===== src/rtl/fifo_ctrl_pkg.sv =====
// Shared types and constants for the single-port FIFO controller.
// Grant encoding doubles as the FIFO port-select value.
package fifo_ctrl_pkg;

  typedef enum logic {
    INIT = 1'b0,
    RUN  = 1'b1
  } state_e;

  localparam logic GNT_WR = 1'b0;
  localparam logic GNT_RD = 1'b1;

  localparam int BIT_D_DEF = 32;

endpackage


===== src/rtl/fifo_rr_arb.sv =====
// Two-way write/read arbiter for the shared FIFO RAM port.
// FAIR=1 alternates on contention, FAIR=0 gives write fixed priority.
import fifo_ctrl_pkg::*;

module fifo_rr_arb #(
  parameter int FAIR = 1
) (
  input  logic clk_i,
  input  logic arst_i,
  input  logic wr_req_i,
  input  logic rd_req_i,
  output logic wr_gnt_o,
  output logic rd_gnt_o
);

  logic last_q;
  logic last_d;
  logic wr_wins;

  always_comb begin
    wr_wins  = ~rd_req_i
             | (FAIR == 0)
             | (last_q == GNT_RD);
    wr_gnt_o = wr_req_i & wr_wins;
    rd_gnt_o = rd_req_i & ~wr_gnt_o;
    last_d   = last_q;
    if (wr_gnt_o) begin
      last_d = GNT_WR;
    end else if (rd_gnt_o) begin
      last_d = GNT_RD;
    end
  end

  // Starting from READ lets the write side win the first tie.
  always_ff @(posedge clk_i or posedge arst_i) begin
    if (arst_i) begin
      last_q <= GNT_RD;
    end else begin
      last_q <= last_d;
    end
  end

endmodule


===== src/rtl/fifo_sp_ctrl.sv =====
// Controller in front of a single-port-RAM FIFO: arbitrates the shared
// port, owns init/flush, and registers the read side as a stream.
import fifo_ctrl_pkg::*;

module fifo_sp_ctrl #(
  parameter int BIT_D   = BIT_D_DEF,
  parameter int NUM_REG = 6,
  parameter int FAIR    = 1
) (
  input  logic             clk_i,
  input  logic             arst_i,
  input  logic             flush_i,
  input  logic             s_valid_i,
  input  logic [BIT_D-1:0] s_data_i,
  output logic             s_ready_o,
  output logic             m_valid_o,
  output logic [BIT_D-1:0] m_data_o,
  input  logic             m_ready_i,
  output logic             f_srst_o,
  output logic             f_wr_o,
  output logic             f_rd_o,
  output logic             f_sel_o,
  output logic [BIT_D-1:0] f_data_o,
  input  logic [BIT_D-1:0] f_data_i,
  input  logic             f_full_i,
  input  logic             f_empty_i
);

  if (NUM_REG < 1) begin : g_chk_depth
    $error("fifo_sp_ctrl: NUM_REG must be at least 1");
  end

  state_e           state_q;
  state_e           state_d;
  logic             m_valid_q;
  logic             m_valid_d;
  logic [BIT_D-1:0] m_data_q;
  logic [BIT_D-1:0] m_data_d;
  logic             rd_infl_q;
  logic             rd_infl_d;

  logic run;
  logic flush_run;
  logic wr_req;
  logic rd_req;
  logic wr_gnt;
  logic rd_gnt;
  logic capture;

  always_comb begin
    run       = (state_q == RUN) & ~flush_i;
    flush_run = (state_q == RUN) & flush_i;
    wr_req    = run & s_valid_i & ~f_full_i;
    rd_req    = run
              & ~f_empty_i
              & ~rd_infl_q
              & (~m_valid_q | m_ready_i);
  end

  fifo_rr_arb #(
    .FAIR(FAIR)
  ) u_arb (
    .clk_i   (clk_i),
    .arst_i  (arst_i),
    .wr_req_i(wr_req),
    .rd_req_i(rd_req),
    .wr_gnt_o(wr_gnt),
    .rd_gnt_o(rd_gnt)
  );

  // Held low while arst_i is asserted so the FIFO reset is a single
  // clean pulse in the INIT cycle after release.
  always_comb begin
    f_srst_o  = (state_q == INIT) & ~arst_i;
    s_ready_o = wr_gnt;
    f_wr_o    = wr_gnt;
    f_rd_o    = rd_gnt;
    f_sel_o   = rd_gnt ? GNT_RD : GNT_WR;
    f_data_o  = s_data_i;
    m_valid_o = m_valid_q;
    m_data_o  = m_data_q;
  end

  always_comb begin
    state_d = state_q;
    unique case (state_q)
      INIT: state_d = RUN;
      RUN:  state_d = flush_i ? INIT : RUN;
    endcase
  end

  // Flush drops any read still in flight.
  always_comb begin
    capture   = rd_infl_q & ~flush_run;
    rd_infl_d = rd_gnt;
    m_data_d  = capture ? f_data_i : m_data_q;
    m_valid_d = m_valid_q;
    if (flush_run) begin
      m_valid_d = 1'b0;
    end else if (capture) begin
      m_valid_d = 1'b1;
    end else if (m_valid_q & m_ready_i) begin
      m_valid_d = 1'b0;
    end
  end

  always_ff @(posedge clk_i or posedge arst_i) begin
    if (arst_i) begin
      state_q   <= INIT;
      m_valid_q <= 1'b0;
      m_data_q  <= '0;
      rd_infl_q <= 1'b0;
    end else begin
      state_q   <= state_d;
      m_valid_q <= m_valid_d;
      m_data_q  <= m_data_d;
      rd_infl_q <= rd_infl_d;
    end
  end

endmodule


===== config.mk =====
export PLATFORM = asap7
export DESIGN_NAME = fifo_sp_ctrl
export DESIGN_NICKNAME = d
export VERILOG_FILES = /design/src/rtl/fifo_ctrl_pkg.sv /design/src/rtl/fifo_rr_arb.sv /design/src/rtl/fifo_sp_ctrl.sv
export SDC_FILE = /design/constraint.sdc
export NUM_CORES = 1
export LEC_CHECK = 0
export ABC_AREA = 1
export BUFFER_PORTS_ARGS = -buffer_cell BUFx2_ASAP7_75t_R
export CELL_PAD_IN_SITES_DETAIL_PLACEMENT = 0
export CELL_PAD_IN_SITES_GLOBAL_PLACEMENT = 2
export CORE_MARGIN = 1
export CORE_UTILIZATION = 27
export CORNER = TC
export CTS_CLUSTER_SIZE = 40
export DETAILED_ROUTE_END_ITERATION = 8
export HOLD_SLACK_MARGIN = 3.0
export PLACE_DENSITY_LB_ADDON = 0.1
export SLEW_MARGIN = 20
export SYNTH_ARGS = -nofsm -noshare
export SYNTH_HDL_FRONTEND = slang
export SYNTH_SLANG_ARGS = --single-unit

===== constraint.sdc =====
# times in ps, capacitances in fF
create_clock -name clk_i -period 480 [get_ports clk_i]
set_clock_uncertainty 15 [all_clocks]
set_input_delay 48 -clock clk_i [delete_from_list [all_inputs] [get_ports clk_i]]
set_output_delay 48 -clock clk_i [all_outputs]
set_load 5 [all_outputs]

==> flow_summary.json, run 1 <==
{
  "clock_latency_ps": 51,
  "syn_area_um2": 26.57,
  "status": "completed",
  "finalSetupViolCount": 0,
  "pin_count": 141,
  "die_height_um": 11.92,
  "final_hold_viol_count": 0,
  "clock.fmax_mhz": 3164,
  "rows": 36,
  "synth_warnings": 1,
  "grt_setup_unrepaired": "false",
  "maxSlewViolCount": 0,
  "yosysSeqAreaShare": 0.5137,
  "synth_cell_type_count": 17,
  "num_antenna_cells": 0,
  "grt_max_degree": 45,
  "fin_setup_tns_ps": 0,
  "dp_worst_setup_slack_ps": 162.7,
  "cts_buffers": 5,
  "critical_path.most_common_cell": "NAND2x2",
  "grt_overflow": 0,
  "grt_pass1_vias": 1787,
  "drtIter0Drc": 22,
  "powerDensity_nw_per_um2": 8021,
  "root_buffer": "BUFx2",
  "grt_usage": 0.04381,
  "coreArea_um2": 96.05,
  "clk_pin_slew_ps": 32,
  "max-cap-violations": 0,
  "crit_type": "flop to flop",
  "die_w_um": 11.92,
  "layout.cells.most_common": "BUFx2",
  "area_growth_pct": 36.17,
  "drt_wl_total_um": 480,
  "drive_above_1_share": 0.4045,
  "hp-class": "primary input to async pin",
  "portBuffers": 76,
  "wire_per_inst_um": 1.260,
  "min_period_over_period": 0.6584,
  "path_cells": "INVx2 > NAND2x2 > NAND2x2 > BUFx10 > NOR2x1 > AOI21x1",
  "synth_seq_cells": 36,
  "final_cell_mix": "BUFx2, INVx1, DFFASRHQNx1, TIEHIx1, AOI21x1",
  "required_ps": 498,
  "postCtsSetupBuffers": 0,
  "slowest_stage": "DFFASRHQNx1",
  "critPathCaptureType": "flop",
  "synth.avg_cell_area_um2": 0.1376,
  "synth_cells": 193,
  "dieArea_um2": 142.1,
  "cts_sinks": 36,
  "cts_tree": "built",
  "cts_hold_buffers": 35,
  "drtPass1Iterations": 2,
  "clockBufferDepth": 2,
  "slowest_delay_ps": 79,
  "p_leak_nw": 23.63,
  "start_util": 0.2766,
  "worst_hold_slack_ps": 10.08,
  "crit_buf_inv": 2,
  "finalWorstSetupSlack_ps": 163.9,
  "ant_nets": 0,
  "fin_nets": 379,
  "cp_max_fo": 44,
  "vias": 1850,
  "fin_crit_ps": 316.1,
  "drc": 0,
  "htree_levels": 2,
  "ir_worst_vdd_v": 0.001577,
  "routabilityCongestion": 0.4989,
  "hpwl_um": 370,
  "worstPathArrival_ps": 334,
  "tightestPinTransition_ps": 115.8,
  "crit_family": "simple AND/OR/NAND/NOR gates",
  "grt_pass1_wl_um": 786,
  "crit_path_start_kind": "flop",
  "relSlewSlack": 0.6380,
  "post-route-util": 0.3766,
  "cts_resized": 0,
  "vias_per_cell": 4.856
}
-- synthesized netlist by cell type --
master	instances	area, µm²
NAND3x1	1	0.1604
BUFx3	1	0.08748
OAI21x1	1	0.1166
DFFASRHQNx1	36	13.65
INVx1	38	1.662
AND3x1	1	0.08748
OA21x2	1	0.1021
TIEHIx1	1	0.04374
NAND2x1	1	0.08748
BUFx6f	1	0.1458
BUFx4f	2	0.2333
NOR2x1	34	2.974
AOI21x1	35	4.082
BUFx2	36	2.624
NOR3x1	1	0.1604
INVx2	1	0.05832
NAND2x2	2	0.2916
-- stage by stage --
stage	instance area, µm²	power, mW	cells
4_1_cts	36.17	0.2948	381
5_1_grt	36.17	0.3028	381
3_5_place_dp	32.94	0.2408	338
3_3_place_gp	32.94	0.2406	338
6_report	36.17	0.2901	381
2_1_floorplan	28.10	0.2166	228
-- cell families after synthesis --
family	count (synthesis)	synth area share
flops	36	0.5137
compound gates	37	0.1619
other cells	1	0.001647
simple gates	40	0.1416
buf+inv	79	0.1811
-- routing by layer --
layer  global-route usage  wire (µm)  share of wire
M2                0.09239        186           0.39
M3                0.07461        190           0.40
M4                0.02603         55           0.11
M5                0.02396         45          0.094
M6               0.003214          1         0.0021
M7                      0          0              0
-- cell type report --
cell class | instances | area (µm²)
clock buffer | 8 | 0.6853
fill | 537 | 59.88
inverter | 39 | 1.720
multi-input combinational | 77 | 8.063
sequential | 36 | 13.65
tap | 72 | 2.100
tie | 36 | 1.575
timing repair buffer | 113 | 8.384
-- report_power, final --
group / internal [mW] / switching (mW)
sequential: 0.113 / 0.0176
combinational: 0.0404 / 0.0697
clock: 0.0216 / 0.0281
-- worst reg2reg max path: stages (launching register included) --
cell	delay, ps
DFFASRHQNx1	79
INVx2	25
NAND2x2	16
NAND2x2	55
BUFx10	63
NOR2x1	29
AOI21x1	15
-- registers in the layout, summed over array words and instances, names as in the netlist --
name	count
u_arb.last_q	1
m_data_o	32
rd_infl_q	1
m_valid_o	1
state_q	1
-- worst paths after layout --
| check | startpoint | end | slack, ps | cells past startpoint |
|---|---|---|---|---|
| setup / recovery | state_q | m_data_o[25] | 164 | 6 |
| hold / removal | arst_i | u_arb.last_q | 10 | 4 |
| setup reg to reg | state_q | m_data_o[25] | 164 | 6 |
| hold reg to reg | m_data_o[15] | m_data_o[15] | 41 | 1 |
| max in group asynchronous | arst_i | m_data_o[16] | 357 | 5 |
| min in group clk_i | flush_i | m_valid_o | 11 | 3 |
Note: power is estimated with default switching activity, not from simulation.
==> run 2: changes to the inputs <==
--- a/config.mk
+++ b/config.mk
@@ -10,7 +10,7 @@
 export CELL_PAD_IN_SITES_DETAIL_PLACEMENT = 0
 export CELL_PAD_IN_SITES_GLOBAL_PLACEMENT = 2
 export CORE_MARGIN = 1
-export CORE_UTILIZATION = 27
+export CORE_UTILIZATION = 25
 export CORNER = TC
 export CTS_CLUSTER_SIZE = 40
 export DETAILED_ROUTE_END_ITERATION = 8
==> constraint.sdc (replaced) <==
# times in ps, capacitances in fF
create_clock -name clk_i -period 305 [get_ports clk_i]
set_clock_uncertainty 15 [all_clocks]
set_input_delay 30.5 -clock clk_i [delete_from_list [all_inputs] [get_ports clk_i]]
set_output_delay 30.5 -clock clk_i [all_outputs]
set_load 5 [all_outputs]
==> flow_summary.json, run 2 (synthesis gave the netlist of run 1 again) <==
{
  "fin_crit_ps": 287.1,
  "clk_pin_slew_ps": 33,
  "rows": 37,
  "drtPass1Iterations": 2,
  "clockBufferDepth": 2,
  "grt_pass1_vias": 2019,
  "min_period_over_period": 0.9413,
  "crit_path_start_kind": "flop",
  "p_leak_nw": 26.41,
  "ir_worst_vdd_v": 0.002958,
  "r2r_end": "m_data_o[31]",
  "grt_setup_unrepaired": "false",
  "portBuffers": 76,
  "powerDensity_nw_per_um2": 12000,
  "power_mw": 0.4673,
  "die_w_um": 12.31,
  "reg2reg_slack_ps": 46,
  "wire_per_inst_um": 1.265,
  "vias": 2009,
  "clock.fmax_mhz": 3483,
  "drt_wl_total_um": 530,
  "fin_cells": 419,
  "drc": 0,
  "reg2reg_from": "state_q",
  "clock_latency_ps": 52,
  "cts_buffers": 5,
  "cts_sinks": 36,
  "critPathLaunch": "state_q",
  "grt_pass1_wl_um": 847,
  "cts_tree": "built",
  "largest_reg_flops": 32,
  "fin_setup_tns_ps": 0,
  "pin_count": 141,
  "drive_above_1_share": 0.4667,
  "drtIter0Drc": 22,
  "grt_max_degree": 45,
  "fin_nets": 415,
  "die_height_um": 12.31,
  "final_cell_mix": "BUFx2, INVx1, DFFASRHQNx1, TIEHIx1, AOI21x1",
  "hpwl_um": 389.6,
  "dieArea_um2": 151.5,
  "root_buffer": "BUFx2",
  "grt_overflow": 0,
  "worstPathArrival_ps": 242,
  "relSlewSlack": 0.6590,
  "max-cap-violations": 0,
  "coreArea_um2": 102.5,
  "start_util": 0.2592,
  "hp-class": "primary input to flop",
  "final_hold_viol_count": 0,
  "area_growth_pct": 46.54,
  "ant_nets": 0,
  "cts_resized": 0,
  "crit_path_end": "f_wr_o",
  "num_antenna_cells": 0,
  "grt_usage": 0.04322,
  "finalSetupViolCount": 0,
  "htree_levels": 2,
  "status": "completed",
  "post-route-util": 0.3798,
  "hp-start": "s_valid_i",
  "critPathCaptureType": "primary output",
  "crit_type": "flop to primary output",
  "vias_per_cell": 4.795,
  "layout.cells.most_common": "BUFx2",
  "cp_max_fo": 3,
  "reg2reg_depth": 6,
  "required_ps": 260,
  "dp.cells": 341,
  "maxSlewViolCount": 0,
  "tightestPinTransition_ps": 109.1,
  "routabilityCongestion": 0.4981
}
==> run 2: worst min-delay path by stage <==
stage,endpoint,cells after the start
global placement,m_data_o[4],3
detailed placement,m_valid_o,2
global route,rd_infl_q,3
CTS,rd_infl_q,3
finish,rd_infl_q,3
floorplan,m_valid_o,1
==> run 2: timing repair <==
action	in CTS	in global routing
hold buffers	70	0
endpoints found under the hold margin	52	0
setup endpoints to repair	0	0
setup buffers	0	0
==> run 2: final cells by class <==
class / count / area, µm²
Clock buffer: 8 / 0.6853
Fill cell: 571 / 63.57
Inverter: 39 / 1.720
Multi-Input combinational cell: 77 / 8.063
Sequential cell: 36 / 13.65
Tap cell: 74 / 2.158
Tie cell: 36 / 1.575
Timing Repair Buffer: 149 / 11.08
==> run 2: per-stage QoR <==
step / setup WS, ps / hold WS [ps] / instance area, µm²
floorplan: 51.36 / 12.16 / 28.10
global placement: 52.73 / 39.45 / 33.14
detailed placement: 48.84 / 39.34 / 33.14
CTS: 16.05 / 4.412 / 38.93
global route: 6.828 / 4.053 / 38.93
finish: 17.90 / 4.798 / 38.93
==> run 2: metal layers <==
metal | global-route usage | wire length, µm | vias to the layer above
M2 | 0.08831 | 204 | 1006
M6 | 0.001258 | 0 | 0
M7 | 0 | 0 | -
M4 | 0.02659 | 65 | 93
M1 | - | - | 804
M3 | 0.07686 | 215 | 100
M5 | 0.02254 | 44 | 6
==> run 2: power by group <==
group | switching (mW) | total [mW] | internal, mW
logic | 0.112 | 0.183 | 0.0707
registers | 0.0278 | 0.205 | 0.177
clock network | 0.0451 | 0.0791 | 0.0340
==> run 2: worst max-delay path, stage by stage, from the launching register on <==
cell and delay, ps:
DFFASRHQNx1 81, NOR2x1 18, AND3x1 35, OA21x2 27, BUFx2 28
==> run 3: changes to the inputs <==
--- a/config.mk
+++ b/config.mk
@@ -12,6 +12,7 @@
 export CORE_MARGIN = 1
 export CORE_UTILIZATION = 25
 export CORNER = TC
+export CTS_BUF_LIST = BUFx4_ASAP7_75t_R
 export CTS_CLUSTER_SIZE = 40
 export DETAILED_ROUTE_END_ITERATION = 8
 export HOLD_SLACK_MARGIN = 3.0
==> flow_summary.json, run 3 (synthesis gave the netlist of run 1 again) <==
{
  "status": "completed",
  "start_util": 0.2592,
  "clock_latency_ps": 55,
  "p_int_mw": 0.2907,
  "crit_path_start_kind": "flop",
  "vias": 2001,
  "drive_above_1_share": 0.4667,
  "tightestPinTransition_ps": 109.1,
  "wire_per_inst_um": 1.258,
  "switchingPower_mw": 0.1853,
  "worstPathArrival_ps": 242,
  "routabilityCongestion": 0.4981,
  "hp-start": "s_valid_i",
  "reg2reg_from": "state_q",
  "vias_per_cell": 4.776,
  "whs_path_depth": 3,
  "crit_buf_inv": 1,
  "drtPass1Iterations": 2,
  "die_w_um": 12.31,
  "final_cell_mix": "BUFx2, INVx1, DFFASRHQNx1, TIEHIx1, AOI21x1",
  "portBuffers": 76,
  "cts_sinks": 36,
  "cts_hold_buffers": 70,
  "largest_reg_flops": 32,
  "ir_worst_vdd_v": 0.002978,
  "clk_pin_slew_ps": 22,
  "power_frac_seq": 0.433,
  "fin_crit_ps": 287.2,
  "clkPwrFrac": 0.183,
  "drt_wl_total_um": 527,
  "drc": 0,
  "grt_pass1_wl_um": 845,
  "slowest_delay_ps": 78,
  "num_antenna_cells": 0,
  "critPathCaptureType": "primary output",
  "relSlewSlack": 0.6590,
  "combPwrFrac": 0.384,
  "grt_setup_unrepaired": "false",
  "ant_nets": 0,
  "root_buffer": "BUFx4",
  "max-cap-violations": 0,
  "clock.fmax_mhz": 3482,
  "sw_frac_of_total": 0.3893,
  "grt_max_degree": 45,
  "htree_levels": 2,
  "hp-class": "primary input to flop",
  "p_leak_nw": 26.58,
  "reg2reg_depth": 6,
  "clockBufferDepth": 2,
  "grt_overflow": 0,
  "rows": 37,
  "finalSetupViolCount": 0,
  "coreArea_um2": 102.5,
  "min_period_over_period": 0.9415,
  "grt_pass1_vias": 2011,
  "hpwl_um": 389.6,
  "crit_type": "flop to primary output",
  "layout.cells.most_common": "BUFx2",
  "grt_usage": 0.04318,
  "dieArea_um2": 151.5,
  "required_ps": 260,
  "cts_buffers": 5,
  "cp_max_fo": 3,
  "fin_nets": 415,
  "slowest_stage": "DFFASRHQNx1",
  "fin_setup_tns_ps": 0,
  "maxSlewViolCount": 0,
  "cts_resized": 0,
  "min_to": "rd_infl_q",
  "reg2reg_slack_ps": 49,
  "area_growth_pct": 46.87,
  "crit_family": "flip-flops",
  "powerDensity_nw_per_um2": 12200,
  "r2r_end": "m_data_o[31]",
  "die_height_um": 12.31,
  "path_cells": "NOR2x1 > AND3x1 > OA21x2 > BUFx2",
  "dp_worst_setup_slack_ps": 48.84,
  "postCtsSetupBuffers": 0,
  "drtIter0Drc": 22,
  "finalWorstSetupSlack_ps": 17.83,
  "final_hold_viol_count": 0,
  "cts_tree": "built",
  "pin_count": 141
}
## run 3: cell types whose count changed in the layout (fill, tap and decap cells not counted), sizes merged
cell	previous run	this run
INV	39	40
BUF	157	156
## run 3: power groups by stage
stage               Clock (mW)  Sequential, mW  Combinational [mW]
floorplan                    0           0.207               0.134
global placement             0           0.211               0.169
detailed placement           0           0.210               0.170
CTS                     0.0908           0.207               0.186
global route            0.0944           0.209               0.192
finish                  0.0872           0.206               0.183
## run 3: through the flow
stage	utilization	hold slack (ps)	total power, mW	std cells	instance area [µm²]
global placement	0.3233	39.45	0.3794	341	33.14
CTS	0.3807	4.792	0.4831	419	39.02
finish	0.3807	5.194	0.4761	419	39.02
detailed placement	0.3233	39.34	0.3797	341	33.14
floorplan	-	12.16	0.3409	228	28.10
global route	0.3807	5.872	0.4957	419	39.02
## run 3: worst max-delay path by stage
stage | from | cells past startpoint | endpoint
2_1_floorplan | m_valid_o | 5 | s_ready_o
3_3_place_gp | state_q | 6 | m_data_o[3]
3_5_place_dp | state_q | 6 | m_data_o[17]
4_1_cts | state_q | 4 | f_wr_o
5_1_grt | rd_infl_q | 5 | f_wr_o
6_report | state_q | 4 | f_wr_o
## run 3: layout make-up
type / instances / area (µm²)
clock buffer: 7 / 0.7144
clock inverter: 1 / 0.05832
sequential: 36 / 13.65
fill: 564 / 63.48
tie: 36 / 1.575
multi-input combinational: 77 / 8.063
inverter: 39 / 1.720
timing repair buffer: 149 / 11.08
tap: 74 / 2.158
## run 3: per-layer routing
metal / track usage / up-vias / wire length, µm
M1: - / 804 / -
M2: 0.08905 / 998 / 204
M3: 0.07605 / 100 / 212
M4: 0.02659 / 93 / 65
M5: 0.02254 / 6 / 44
M6: 0.001258 / 0 / 0
M7: 0 / - / 0
## run 3: worst min-delay path: stages
cell and delay, ps:
BUFx2 13, AND3x1 32, AOI21x1 16
